--- src/rtl/multicycle_sequencer.sv ---
// Single-clock multi-cycle control sequencer for the LEGv8 core: steps each instruction
// through FETCH/DECODE/EXECUTE/[MEMORY]/WRITEBACK with one-cycle stage strobes.
module multicycle_sequencer #(
    parameter int          INSTR_LEN   = 32,
    parameter logic [10:0] HALT_OPCODE = 11'h6A2,
    parameter int          MEM_TIMEOUT = 16,
    parameter int          MAX_INSTR   = 0,
    parameter int          CNT_W       = 32
) (
    input  logic                 clk,
    input  logic                 reset,
    input  logic                 start,
    input  logic                 halt_req,
    input  logic [INSTR_LEN-1:0] instruction,
    input  logic                 mem_read,
    input  logic                 mem_write,
    input  logic                 reg_write,
    input  logic                 mem_ready,
    output logic                 fetch_en,
    output logic                 decode_en,
    output logic                 execute_en,
    output logic                 mem_req,
    output logic                 wb_en,
    output logic                 pc_en,
    output logic                 busy,
    output logic                 halted,
    output logic                 error,
    output logic [2:0]           state,
    output logic [CNT_W-1:0]     retired,
    output logic [CNT_W-1:0]     cycles
);

    localparam int WAIT_W = (MEM_TIMEOUT > 1) ? $clog2(MEM_TIMEOUT) : 1;
    localparam logic [WAIT_W-1:0] WAIT_LAST = WAIT_W'(MEM_TIMEOUT - 1);
    localparam logic [CNT_W:0]    LIMIT     = (CNT_W + 1)'(MAX_INSTR);

    typedef enum logic [2:0] {
        S_IDLE      = 3'd0,
        S_FETCH     = 3'd1,
        S_DECODE    = 3'd2,
        S_EXECUTE   = 3'd3,
        S_MEMORY    = 3'd4,
        S_WRITEBACK = 3'd5,
        S_HALT      = 3'd6,
        S_ERROR     = 3'd7
    } state_t;

    state_t             r_state;
    state_t             w_state_nxt;
    logic               r_fetch_en;
    logic               r_decode_en;
    logic               r_execute_en;
    logic               r_mem_req;
    logic               r_wb_en;
    logic               r_pc_en;
    logic               r_busy;
    logic               r_halted;
    logic               r_error;
    logic [CNT_W-1:0]   r_retired;
    logic [CNT_W-1:0]   r_cycles;
    logic               r_halt_pend;
    logic [WAIT_W-1:0]  r_wait_cnt;
    logic [10:0]        r_opcode_q;
    logic               r_mr_q;
    logic               r_mw_q;
    logic               r_rw_q;
    logic [10:0]        w_opcode;
    logic               w_is_halt;
    logic               w_wait_last;
    logic               w_limit_hit;
    logic               w_front_half;
    logic               w_unused;

    assign w_opcode     = instruction[INSTR_LEN-1 -: 11];
    assign w_is_halt    = (w_opcode == HALT_OPCODE);
    assign w_wait_last  = (r_wait_cnt == WAIT_LAST);
    assign w_front_half = (r_state == S_FETCH) || (r_state == S_DECODE) ||
                          (r_state == S_EXECUTE) || (r_state == S_MEMORY);
    // The retire limit looks at the count this WRITEBACK is about to produce.
    assign w_limit_hit  = (MAX_INSTR != 0) &&
                          (({1'b0, r_retired} + {{CNT_W{1'b0}}, 1'b1}) == LIMIT);
    assign w_unused     = ^{instruction[INSTR_LEN-12:0], r_opcode_q};

    // Next-state decode.
    always_comb begin
        w_state_nxt = r_state;
        case (r_state)
            S_IDLE: begin
                if (halt_req) begin
                    w_state_nxt = S_HALT;
                end else if (start) begin
                    w_state_nxt = S_FETCH;
                end else begin
                    w_state_nxt = S_IDLE;
                end
            end
            S_FETCH:   w_state_nxt = S_DECODE;
            S_DECODE: begin
                if (w_is_halt) begin
                    w_state_nxt = S_HALT;
                end else begin
                    w_state_nxt = S_EXECUTE;
                end
            end
            S_EXECUTE: begin
                if (r_mr_q || r_mw_q) begin
                    w_state_nxt = S_MEMORY;
                end else begin
                    w_state_nxt = S_WRITEBACK;
                end
            end
            S_MEMORY: begin
                if (mem_ready) begin
                    w_state_nxt = S_WRITEBACK;
                end else if (w_wait_last) begin
                    w_state_nxt = S_ERROR;
                end else begin
                    w_state_nxt = S_MEMORY;
                end
            end
            S_WRITEBACK: begin
                if (r_halt_pend || halt_req || w_limit_hit) begin
                    w_state_nxt = S_HALT;
                end else begin
                    w_state_nxt = S_FETCH;
                end
            end
            S_HALT:    w_state_nxt = S_HALT;
            S_ERROR:   w_state_nxt = S_ERROR;
            default:   w_state_nxt = S_IDLE;
        endcase
    end

    // State register; strobes are registered from the next state so they line up with it.
    always_ff @(posedge clk or posedge reset) begin
        if (reset) begin
            r_state      <= S_IDLE;
            r_fetch_en   <= 1'b0;
            r_decode_en  <= 1'b0;
            r_execute_en <= 1'b0;
            r_mem_req    <= 1'b0;
            r_wb_en      <= 1'b0;
            r_pc_en      <= 1'b0;
            r_busy       <= 1'b0;
            r_halted     <= 1'b0;
            r_error      <= 1'b0;
        end else begin
            r_state      <= w_state_nxt;
            r_fetch_en   <= (w_state_nxt == S_FETCH);
            r_decode_en  <= (w_state_nxt == S_DECODE);
            r_execute_en <= (w_state_nxt == S_EXECUTE);
            r_mem_req    <= (w_state_nxt == S_MEMORY);
            r_wb_en      <= (w_state_nxt == S_WRITEBACK) && r_rw_q;
            r_pc_en      <= (w_state_nxt == S_WRITEBACK);
            r_busy       <= (w_state_nxt == S_FETCH) || (w_state_nxt == S_DECODE) ||
                            (w_state_nxt == S_EXECUTE) || (w_state_nxt == S_MEMORY) ||
                            (w_state_nxt == S_WRITEBACK);
            r_halted     <= (w_state_nxt == S_HALT);
            r_error      <= (w_state_nxt == S_ERROR);
        end
    end

    // Decode-time capture of the instruction's control bits.
    always_ff @(posedge clk or posedge reset) begin
        if (reset) begin
            r_opcode_q <= 11'h000;
            r_mr_q     <= 1'b0;
            r_mw_q     <= 1'b0;
            r_rw_q     <= 1'b0;
        end else if (r_state == S_DECODE) begin
            r_opcode_q <= w_opcode;
            r_mr_q     <= mem_read;
            r_mw_q     <= mem_write;
            r_rw_q     <= reg_write;
        end else begin
            r_opcode_q <= r_opcode_q;
            r_mr_q     <= r_mr_q;
            r_mw_q     <= r_mw_q;
            r_rw_q     <= r_rw_q;
        end
    end

    // Memory wait counter: zero on entry to MEMORY, counts each cycle spent there.
    always_ff @(posedge clk or posedge reset) begin
        if (reset) begin
            r_wait_cnt <= {WAIT_W{1'b0}};
        end else if (r_state == S_MEMORY) begin
            r_wait_cnt <= r_wait_cnt + {{(WAIT_W-1){1'b0}}, 1'b1};
        end else begin
            r_wait_cnt <= {WAIT_W{1'b0}};
        end
    end

    // Sticky stop request so the in-flight instruction can finish first.
    always_ff @(posedge clk or posedge reset) begin
        if (reset) begin
            r_halt_pend <= 1'b0;
        end else if (w_state_nxt == S_HALT) begin
            r_halt_pend <= 1'b0;
        end else if (halt_req && w_front_half) begin
            r_halt_pend <= 1'b1;
        end else begin
            r_halt_pend <= r_halt_pend;
        end
    end

    // Saturating retire and active-cycle counters.
    always_ff @(posedge clk or posedge reset) begin
        if (reset) begin
            r_retired <= {CNT_W{1'b0}};
            r_cycles  <= {CNT_W{1'b0}};
        end else begin
            if ((r_state == S_WRITEBACK) && (r_retired != {CNT_W{1'b1}})) begin
                r_retired <= r_retired + {{(CNT_W-1){1'b0}}, 1'b1};
            end else begin
                r_retired <= r_retired;
            end
            if (r_busy && (r_cycles != {CNT_W{1'b1}})) begin
                r_cycles <= r_cycles + {{(CNT_W-1){1'b0}}, 1'b1};
            end else begin
                r_cycles <= r_cycles;
            end
        end
    end

    assign fetch_en   = r_fetch_en;
    assign decode_en  = r_decode_en;
    assign execute_en = r_execute_en;
    assign mem_req    = r_mem_req;
    assign wb_en      = r_wb_en;
    assign pc_en      = r_pc_en;
    assign busy       = r_busy;
    assign halted     = r_halted;
    assign error      = r_error;
    assign state      = r_state;
    assign retired    = r_retired;
    assign cycles     = r_cycles;

endmodule

--- config.mk ---
export PLATFORM = ihp-sg13g2
export DESIGN_NAME = multicycle_sequencer
export DESIGN_NICKNAME = d
export VERILOG_FILES = /design/src/rtl/multicycle_sequencer.sv
export SDC_FILE = /design/constraint.sdc
export NUM_CORES = 1
export LEC_CHECK = 0
export BUFFER_PORTS_ARGS = -buffer_cell sg13g2_buf_2
export CORE_ASPECT_RATIO = 0.5
export CORE_MARGIN = 35
export CORE_UTILIZATION = 57
export DETAILED_ROUTE_END_ITERATION = 10
export HOLD_SLACK_MARGIN = 0.06
export PLACE_DENSITY_LB_ADDON = 0.3
export SETUP_SLACK_MARGIN = 0.1
export SKIP_LAST_GASP = 1
export SYNTH_ARGS = -nofsm -noshare
export SYNTH_HDL_FRONTEND = slang
export SYNTH_SLANG_ARGS = --single-unit
export TNS_END_PERCENT = 10
--- constraint.sdc ---
create_clock -name clk -period 3.5 [get_ports clk]
set_input_delay 0.175 -clock clk [delete_from_list [all_inputs] [get_ports clk]]
set_output_delay 0.175 -clock clk [all_outputs]
set_load 0.02 [all_outputs]
* After elaboration in Yosys (flattened, before gate mapping)
Index checks and enable logic that the tools add are counted.
** Storage, ports and cells
- Flip-flop bits (word level) :: 84
- Bits of input ports :: 40
- Output and inout bits :: 76
- Word-level logic and storage cells :: 64
** Operators by class
- $add $sub $neg :: 3
- Equal/unequal tests :: 18
- Multiplexer cells :: 11
- Reduce and logical (&&, ||, !) cells :: 15
** Operators by type and width (count)
- 32-bit by 1-bit adder with 32-bit output (second input constant) :: 2
- 32-bit inequality test (second input constant) :: 2
- 3-bit equality test (second input constant) :: 8
- 3-bit case mux with 8 select lines :: 1
- 3-bit by 2-bit equality test with 1-bit output (second input constant) :: 4
- 11-bit equality test (second input constant) :: 1
- 1-bit logical OR :: 9
- 3-bit 2-to-1 mux :: 3
- 3-bit by 1-bit equality test with 1-bit output (second input constant) :: 2
- 4-bit by 1-bit adder with 4-bit output (second input constant) :: 1
- 4-bit equality test (second input constant) :: 1
- 1-bit logical AND :: 4
- 1-bit 2-to-1 mux :: 4
- 2-bit 2-to-1 mux :: 2
- 4-bit 2-to-1 mux :: 1
- 3-bit logical NOT :: 1
- 2-bit nonzero test :: 1

* Longest topological paths before layout
Gate-level depths: netlist of run 1.
- Depth in word-level cells :: 9
- Gate-level depth with buffers :: 8
- Mapped depth without buffers :: 6

* Worst setup path before layout of run 1
No wires, ideal clock.
- Path kind :: reg-to-reg
- Start point :: register r_retired[3], in the netlist retired[3]
- End point :: register r_retired[27], in the netlist retired[27]
- Library setup time :: 125 ps
- Arrival time :: 1315 ps
- Required time :: 3375 ps
- Slack :: 2060 ps
- Cell stages (with the launch flop) :: 7
- Buffers on the path :: 0
- Period minus slack after synthesis :: 1440 ps
- Path through :: dfrbpq_1 > nand4_1 > nor4_2 > and3_2 > nor2b_2 > nand4_1 > xnor2_1
** On the way
- Cells in the longest elaborated chain, start to end :: 2
- Elaborated cells on any way between the ends :: 3
- Those cells by class :: add/sub (1); eq/ne (1); reduce/logical (1)
** RTL lines
- from (decl) :: RTL line 59 : logic [CNT_W-1:0] r_retired;
- from (signal assigned) :: RTL line 210 : r_retired <= {CNT_W{1'b0}};
- from (signal assigned) :: RTL line 214 : r_retired <= r_retired + {{(CNT_W-1){1'b0}}, 1'b1};
- from (signal assigned) :: RTL line 216 : r_retired <= r_retired;
- branches (longest 2 deep; another with 32-bit by 1-bit adder with 32-bit output)
Parallel ways; which one is timed is not known.
A chain may end at the register's enable or synchronous reset.

* Final worst setup path of run 1
- Start point :: register r_cycles[4], in the netlist cycles[4]
- End point :: register r_cycles[19], in the netlist cycles[19]
** On the way
- Cells in the longest elaborated chain, start to end :: 2
- Elaborated cells on any way between the ends :: 3
- Those cells by class :: add/sub (1); eq/ne (1); reduce/logical (1)
** RTL lines
- from (decl) :: RTL line 60 : logic [CNT_W-1:0] r_cycles;
- from (signal assigned) :: RTL line 211 : r_cycles <= {CNT_W{1'b0}};
- from (signal assigned) :: RTL line 219 : r_cycles <= r_cycles + {{(CNT_W-1){1'b0}}, 1'b1};
- from (signal assigned) :: RTL line 221 : r_cycles <= r_cycles;
- branches (longest 2 deep; another with 32-bit by 1-bit adder with 32-bit output)
Parallel ways; which one is timed is not known.

==> flow_metrics.tcl, run 1 <==
set metrics [dict create \
    wl_metal3_um 5865 \
    clockRootBuffer "buf_8" \
    worst-slew-pin-transition_ps 314.2 \
    postCtsSetupRepairBufs 0 \
    peakVddDrop_mv 5.150 \
    final_nets 524 \
    fin_crit_sh_pct 46.61 \
    finalClockSkew_ps 9.605 \
    fin_util_pct 78.25 \
    tap_cells 0 \
    ys_warn_count 1 \
    numClockSinks 84 \
    drt_pass1_iterations 4 \
    grt_pass1_vias 3070 \
    cp.required_ps 3680 \
    combPwrFrac_pct 13.6 \
    drc 0 \
    n_antenna_cell 0 \
    yosys.area.top_type "dfrbpq_1" \
    path_cells "and4_1 > and4_1 > nand3_1 > a21oi_2 > buf_1 > nand4_1 > xnor2_1" \
    cts.clk_slew.worst_paths_ps 30 \
    dpl_worst_slack_ps 1903 \
    tritoncts "built" \
    pin_count 116 \
    violations "max-fanout violations" \
    netlist_instances 355 \
    critical_path_class "flip-flop to flip-flop" \
    antenna_found_initial 0 \
    crit_fanout 8 \
    power.density_nw_per_um2 339.3 \
    metal2_length_um 8681 \
    synth_top_area_share_pct 58.99 \
    portBuffers 94 \
    wl_metal4_um 481 \
    crit_path_end "cycles[19]" \
    clock_path_buffers 2 \
    min_path_type "primary input to flip-flop" \
    postSynthAreaPerCell_sq_um 19.65 \
    drt_iter0_markers 205 \
    chipWidth_um 226.5 \
    synth_cell_types 32 \
    intPower_w 0.002357 \
    die_h_um 148.2 \
    switching_share_pct 20.76 \
    cts_inserted_buffers 17 \
    max_stage_delay_ps 290 \
    power_frac_seq_pct 52.9 \
    p_switching_w 0.0006175 \
    dp_hpwl_um 11610 \
    crit_path_frequent_cell "and4_1" \
    ys_top_cells_by_area "dfrbpq_1 59%, xnor2_1 9.2%, nand3_1 4.2%" \
    layout_common_cells "94 x buf_2, 84 x dfrbpq_1, 44 x xnor2_1, 32 x nand3_1" \
    ys_ff_latch 84 \
    die_area_sq_um 33570 \
    wire_per_inst_um 30.42 \
    crit_path_end_kind "flip-flop" \
    synth_area_sq_um 6976 \
    cap_violations 0 \
    slew-limit-headroom_pct 87.47 \
    regToRegSetupSlack_ps 1870 \
    drv_fanout 1 \
    drive_gt1_share_pct 23.68 \
    total_power_w 0.002975 \
    min_path_cells 2 \
    gr-usage-all-layers_pct 5.791 \
    cp-startpoint "cycles[4]" \
    routed.top_layer "Metal4" \
    yosysSeqAreaShare_pct 58.99 \
    hold_violations 0 \
    status "finished, violations left" \
    final_common_cell "buf_2" \
    tns_ps 0 \
    power.leakage_nw 222.9 \
    worst_slack_ps 1869 \
    grt_max_degree 17 \
    rr_endpoint "cycles[19]" \
    worstSetupStartpointType "flip-flop" \
    syn-num-nets 395 \
    finalSetupViolCount 0 \
    rsz0062_at_grt "no" \
    slew_viol_final 0 \
    routed_wl_um 15030 \
    vias 3050 \
    htree_levels 4 \
    r2r-start "cycles[4]" \
    reg2reg_depth 7 \
    design.core.area_sq_um 11200 \
    grt_pass1_wl_um 22230 \
    ys_dominant_reg_cell "dfrbpq_1" \
    cp_slowest_cell "and4_1" \
    num_rows 19 \
    insertion_delay_ps 300 \
    area_growth_pct 25.67 \
    ant_nets 0 \
    initial_core_util_pct 62.27 \
    cp.arrival_ps 1810 \
    max_freq_mhz 613.1 \
    vias_per_cell 6.174 \
    fin_crit_ps 1631 \
    grt.overflow.total 0 \
    clock_power_share_pct 33.6 \
    gp_congestion 0.5571 \
]
==> metrics by stage <==
step	cell area (sq um)	hold slack [ps]	std cells
finish	8767	77.08	494
global route	8767	62.43	494
CTS	8751	62.39	493
detailed placement	7920	272.9	463
global placement	7920	268.0	463
floorplan	6976	254.5	355
==> power by group through the flow <==
stage	Sequential, W	Combinational, W	Clock [W]
after floorplan	0.00163	0.000199	0
after global placement	0.00158	0.000398	0
after detailed placement	0.00158	0.000410	0
after CTS	0.00157	0.000416	0.00101
after global routing	0.00158	0.000446	0.00104
final	0.00157	0.000404	0.000998
==> per-layer routing <==
layer / global-route usage (%) / vias up
Metal4: 0 / 0
Metal2: 15.50 / 1394
Metal3: 8.447 / 83
Metal1: - / 1573
Metal5: 0 / -
==> cells by family (layout without fill, tap and decap cells) <==
| logic type | Yosys count | in the layout | synth area share, % |
|---|---|---|---|
| AOI/OAI and AO/OA | 25 | 25 | 3.563 |
| xor gates and xnor gates | 56 | 56 | 11.65 |
| buffers and inverters | 20 | 159 | 1.821 |
| DFF | 84 | 84 | 58.99 |
| muxes | 5 | 5 | 1.300 |
| and+or+nand+nor | 165 | 165 | 22.68 |
==> what timing repair did <==
item                      4_1_cts  5_1_grt
gates resized for setup         0        0
hold endpoints to repair        1        1
hold buffers                    1        1
==> worst min path at each step <==
| stage | from | end | slack, ps |
|---|---|---|---|
| detailed placement | r_rw_q | wb_en | 270 |
| finish | reg_write | r_rw_q | 80 |
| CTS | mem_write | r_mw_q | 60 |
| global route | reg_write | r_rw_q | 60 |
| floorplan | r_rw_q | wb_en | 250 |
| global placement | r_rw_q | wb_en | 270 |
==> flip-flops by register name, summed over array words and instances, names as in the netlist <==
name / cells
busy: 1
cycles: 32
decode_en: 1
error: 1
execute_en: 1
fetch_en: 1
halted: 1
mem_req: 1
pc_en: 1
r_halt_pend: 1
r_mr_q: 1
r_mw_q: 1
r_rw_q: 1
r_wait_cnt: 4
retired: 32
state: 3
wb_en: 1
==> final cells by class <==
cell class | instances | area, sq um
Clock inverter | 12 | 65.32
Fill cell | 420 | 2437
Clock buffer | 17 | 749.3
Multi-Input combinational cell | 251 | 2734
Timing Repair Buffer | 114 | 1016
Inverter | 16 | 87.09
Sequential cell | 84 | 4115
==> Yosys cell counts (5+ instances only) <==
master / instances
mux2_1: 5
nand4_1: 19
nor3_1: 13
inv_1: 16
xor2_1: 12
o21ai_1: 5
dfrbpq_1: 84
and4_1: 11
nor4_1: 5
nor2_1: 21
nand3_1: 32
xnor2_1: 44
and3_1: 5
nand2b_1: 8
and2_1: 8
nand2_1: 28
a21oi_1: 15
==> critical path: cells and delay by family (launching register included) <==
family | cells | cell delay [ps]
XOR/XNOR | 1 | 110
AO/OA/AOI/OAI | 1 | 140
buffers and inverters | 1 | 180
flip-flops | 1 | 220
AND/OR/NAND/NOR | 4 | 870
(Power assumes the default switching activity.)
==> run 2: changes to the inputs <==
Settings changed: CORE_UTILIZATION 57 to 48.
Clock period 3.5 ns to 1.4 ns, I/O delays scaled along.
==> run 2 against run 1 <==
  * The run still ends with max-fanout violations unresolved
  * Critical path depth unchanged
  * Count of clock-buffer cells in the layout unchanged
  * Critical endpoint is now cycles[29]
  * Flip-flop and latch count unchanged
  * Register-to-register slack worse by 1800 ps
  * Clock skew down 4.2 ps
  * Design area up 6.4%
  * Utilization down 9.3 points
  * Sequential share of layout area down 2.8 points
  * Worst hold slack better by 48 ps
  * Largest cell class unchanged
  * First-iteration DRC count down 31%
  * Clock power up 150%
  * Die area up 11%
==> flow_metrics.tcl, run 2 (same netlist as run 1, synthesis figures left out) <==
set metrics [dict create \
    status "finished, violations left" \
    violations "max-fanout violations" \
    slew-limit-headroom_pct 90.71 \
    routed_wl_um 14650 \
    cts.clk_slew.worst_paths_ps 30 \
    grt_max_degree 17 \
    tap_cells 0 \
    worstSetupStartpointType "flip-flop" \
    power.density_nw_per_um2 808.4 \
    use_metal2_pct 14.40 \
    slew_viol_final 0 \
    crit_fanout 4 \
    critical_path_class "flip-flop to flip-flop" \
    cap_violations 0 \
    total_power_w 0.007539 \
    drive_gt1_share_pct 24.24 \
    fin_crit_ps 1337 \
    gp_congestion 0.4921 \
    max_freq_mhz 748.2 \
    drv_fanout 1 \
    finalSetupViolCount 0 \
    layout_common_cells "102 x buf_2, 81 x dfrbpq_1, 69 x buf_1, 44 x xnor2_1, 32 x nand3_1" \
    path_delay_family "simple AND/OR/NAND/NOR gates" \
    fin_crit_sh_pct 95.47 \
    final_nets 587 \
    vias 3122 \
    num_rows 21 \
    n_antenna_cell 0 \
    cts_inserted_buffers 17 \
    portBuffers 94 \
    drt_iter0_markers 141 \
    final_common_cell "buf_2" \
    crit_path_end_kind "flip-flop" \
    initial_core_util_pct 51.58 \
    crit_path_frequent_cell "and4_1" \
    cp_num_buf_inv 1 \
    area_growth_pct 33.68 \
    grt_busiest_layer "Metal2" \
    dpl_worst_slack_ps 15.62 \
    wire_per_inst_um 26.30 \
    cp.arrival_ps 1520 \
    antenna_found_initial 0 \
    ant_nets 0 \
    cp.required_ps 1580 \
    htree_levels 4 \
    rsz0062_at_grt "yes" \
    vias_per_cell 5.605 \
    insertion_delay_ps 290 \
    worst_slack_ps 63.43 \
    tritoncts "built" \
    pin_count 116 \
    worst-slew-pin-transition_ps 232.9 \
    drc 0 \
    clock_path_buffers 2 \
    min_path_type "primary input to flip-flop" \
    design.core.area_sq_um 13530 \
    power.leakage_nw 329.3 \
    hold_violations 0 \
    clockRootBuffer "buf_8" \
    chipWidth_um 240.5 \
    drt_pass1_iterations 4 \
    gr-usage-metal4_pct 0 \
    finalClockSkew_ps 5.368 \
    grt_pass1_wl_um 21780 \
    grt.overflow.total 0 \
    gr-usage-all-layers_pct 5.153 \
    die_area_sq_um 37340 \
    peakVddDrop_mv 22.91 \
    path_cells "and2_1 > and4_1 > nand3_1 > buf_1 > nor3_1 > and4_1 > nor2_1" \
    cp_slowest_cell "dfrbpq_1" \
    max_stage_delay_ps 210 \
    die_h_um 155.2 \
    grt_use_metal3_pct 7.042 \
    dp_hpwl_um 11690 \
    numClockSinks 84 \
    grt_pass1_vias 3181 \
]
[run 2: worst paths after layout]
kind | start | endpoint | slack (ps) | cells after the start
setup / recovery | cycles[9] | cycles[29] | 60 | 7
hold / removal | instruction[29] | mem_req | 120 | 5
setup reg to reg | cycles[9] | cycles[29] | 60 | 7
hold reg to reg | r_rw_q | wb_en | 280 | 1
max in group asynchronous | reset | decode_en | 520 | 5
min in group asynchronous | reset | retired[22] | 410 | 3
[run 2: cell type report]
type | count | area [sq um]
fill | 625 | 4200
clock inverter | 12 | 65.32
sequential | 84 | 4121
inverter | 16 | 88.91
clock buffer | 17 | 749.3
timing repair buffer | 177 | 1531
multi-input combinational | 251 | 2771
[run 2: tightest hold or removal path, stage by stage]
cell and delay (ps):
buf_2 50, nor4_1 50, a21oi_1 70, nand3b_1 100
nor2_1 40
[run 2: power by group]
part | switching, W | internal [W] | total, W
Combinational | 0.000707 | 0.000494 | 0.00120
Sequential | 0.000109 | 0.00374 | 0.00385
Clock | 0.000756 | 0.00173 | 0.00249
Total | 0.00157 | 0.00597 | 0.00754
[run 2: routing by layer]
metal | share of wire [%] | up-vias | wire length [um]
Metal5 | 0 | - | 0
Metal4 | 1.4 | 0 | 199
Metal3 | 35 | 24 | 5184
Metal2 | 63 | 1391 | 9265
Metal1 | - | 1707 | -
[run 2: timing repair]
item	4_1_cts	5_1_grt
pin swaps	9	7
gates resized for setup	5	5
setup endpoints to repair	29	55
endpoints found under the hold margin	7	0
hold buffers	5	0
setup buffers	7	4
[run 2: stage by stage]
step	cells	TNS [ps]	cell area [sq um]	utilization (%)	hold slack (ps)
floorplan	355	-139.2	6978	-	187.6
global placement	512	0	8301	61.37	262.8
detailed placement	512	0	8301	61.37	272.8
CTS	553	0	9272	68.54	101.2
global route	557	-96.29	9326	68.95	112.2
finish	557	0	9326	68.95	124.8
==> run 3: changes to the inputs <==
Settings changed: RECOVER_POWER set to 100.
==> run 3 against run 2 <==
  * Clock skew increased by 0.67 ps
  * Worst setup slack about the same
  * Global-route usage unchanged
  * Sequential share of layout area increased by 0.74 points
  * Worst hold slack about the same
  * Critical endpoint unchanged
  * Count of clock-buffer cells in the layout unchanged
  * Die area unchanged
  * Design area decreased by 1.7%
  * First-iteration DRC count increased by 0.71%
  * Cell count unchanged
  * Clock power about the same
  * The run still ends with max-fanout violations unresolved
  * Sequential power about the same
==> flow_metrics.tcl, run 3 (same netlist as run 1, synthesis figures left out) <==
set metrics [dict create \
    r2r-start "cycles[9]" \
    pin_count 116 \
    worst_slack_ps 63.68 \
    crit_path_frequent_cell "and4_1" \
    insertion_delay_ps 290 \
    slew-limit-headroom_pct 90.76 \
    cp.arrival_ps 1520 \
    gr-usage-all-layers_pct 5.153 \
    drive_gt1_share_pct 9.515 \
    tns_ps 0 \
    routed_wl_um 14570 \
    numClockSinks 84 \
    grt_pass1_vias 3181 \
    final_common_cell "buf_1" \
    cts_inserted_buffers 17 \
    worst-slew-pin-transition_ps 231.8 \
    drt_pass1_iterations 4 \
    violations "max-fanout violations" \
    rsz0062_at_grt "yes" \
    tap_cells 0 \
    max_stage_delay_ps 210 \
    status "finished, violations left" \
    gp_congestion 0.4921 \
    vias_per_cell 5.637 \
    htree_levels 4 \
    cap_violations 0 \
    cp_num_buf_inv 1 \
    post-place-cells 512 \
    cts.clk_slew.worst_paths_ps 30 \
    design.core.area_sq_um 13530 \
    finalSetupViolCount 0 \
    cp.required_ps 1580 \
    hold_violations 0 \
    worstSetupStartpointType "flip-flop" \
    dpl_worst_slack_ps 15.62 \
    grt.overflow.total 0 \
    finalClockSkew_ps 6.035 \
    initial_core_util_pct 51.58 \
    tritoncts "built" \
    max_freq_mhz 748.3 \
    slew_viol_final 0 \
    min_path_type "primary input to flip-flop" \
    ant_nets 0 \
    min-delay-start "instruction[29]" \
    drc 0 \
    antenna_found_initial 0 \
    clock_path_buffers 2 \
    fin_crit_sh_pct 95.45 \
    portBuffers 94 \
    chipWidth_um 240.5 \
    whs_ps 125.2 \
    die_area_sq_um 37340 \
    peakVddDrop_mv 22.98 \
    total_power_w 0.007474 \
    layout_common_cells "148 x buf_1, 82 x dfrbpq_1, 44 x xnor2_1, 32 x nand3_1, 28 x inv_1" \
    final_nets 587 \
    crit_fanout 4 \
    power.leakage_nw 327.9 \
    vias 3140 \
    n_antenna_cell 0 \
    grt_max_degree 17 \
    drv_fanout 1 \
    area_growth_pct 31.42 \
    wire_per_inst_um 26.15 \
    grt_pass1_wl_um 21780 \
    clockRootBuffer "buf_8" \
    power.density_nw_per_um2 815.2 \
    critical_path_class "flip-flop to flip-flop" \
    die_h_um 155.2 \
    num_rows 21 \
    finalNonFillerCells 557 \
    fin_crit_ps 1336 \
    path_cells "and2_1 > and4_1 > nand3_1 > buf_1 > nor3_1 > and4_1 > nor2_1" \
    path_delay_family "simple AND/OR/NAND/NOR gates" \
    cp-startpoint "cycles[9]" \
    drt_iter0_markers 142 \
    cp_slowest_cell "dfrbpq_1" \
    dp_hpwl_um 11690 \
    crit_path_end_kind "flip-flop" \
]
==> run 3: changes by cell type in the layout (fill, tap and decap cells not counted) <==
cell / previous run / this run
inv_2: 1 / 0
buf_1: 69 / 148
nor4_2: 3 / 2
dfrbpq_1: 81 / 82
inv_1: 27 / 28
nor4_1: 3 / 4
dfrbpq_2: 3 / 2
buf_2: 102 / 23
==> run 3: routing by layer <==
metal | up-vias | track usage (%) | routed length, um
Metal5 | - | 0 | 31
Metal4 | 3 | 0 | 223
Metal3 | 40 | 7.042 | 5120
Metal2 | 1386 | 14.40 | 9190
Metal1 | 1711 | - | -
==> run 3: timing repair <==
| item | CTS | global route |
|---|---|---|
| setup buffers | 7 | 4 |
| resized for setup | 5 | 5 |
| pin swaps | 9 | 7 |
| endpoints found under the setup margin | 29 | 55 |
| cloned | 0 | 0 |
| hold buffers | 5 | 0 |
| hold endpoints to repair | 7 | 0 |
==> run 3: worst register-to-register path, stage by stage (launching register included) <==
cell,delay (ps)
dfrbpq_1,210
and2_1,150
and4_1,200
nand3_1,130
buf_1,110
nor3_1,180
and4_1,210
nor2_1,40
==> run 3: final timing paths <==
| kind | endpoint | slack, ps | cells after the start |
|---|---|---|---|
| setup / recovery | cycles[29] | 60 | 7 |
| hold / removal | mem_req | 130 | 5 |
| setup reg to reg | cycles[29] | 60 | 7 |
| hold reg to reg | wb_en | 280 | 1 |
| max in group asynchronous | retired[25] | 410 | 5 |
| min in group asynchronous | retired[22] | 470 | 3 |
==> run 3: where the power goes <==
part / internal [W] / switching (W)
registers: 0.00374 / 0.000107
logic: 0.000438 / 0.000700
clock network: 0.00173 / 0.000755
==> run 3: area by class of cell <==
cell class | instances | area (sq um)
Inverter | 16 | 87.09
Clock inverter | 12 | 65.32
Timing Repair Buffer | 177 | 1388
Sequential cell | 84 | 4119
Multi-Input combinational cell | 251 | 2760
Clock buffer | 17 | 749.3
Fill cell | 663 | 4358
==> run 3: metrics by stage <==
step                util [%]  area, sq um
floorplan                  -         6978
global placement       61.37         8301
detailed placement     61.37         8301
CTS                    68.54         9272
global route           67.78         9168
finish                 67.78         9168
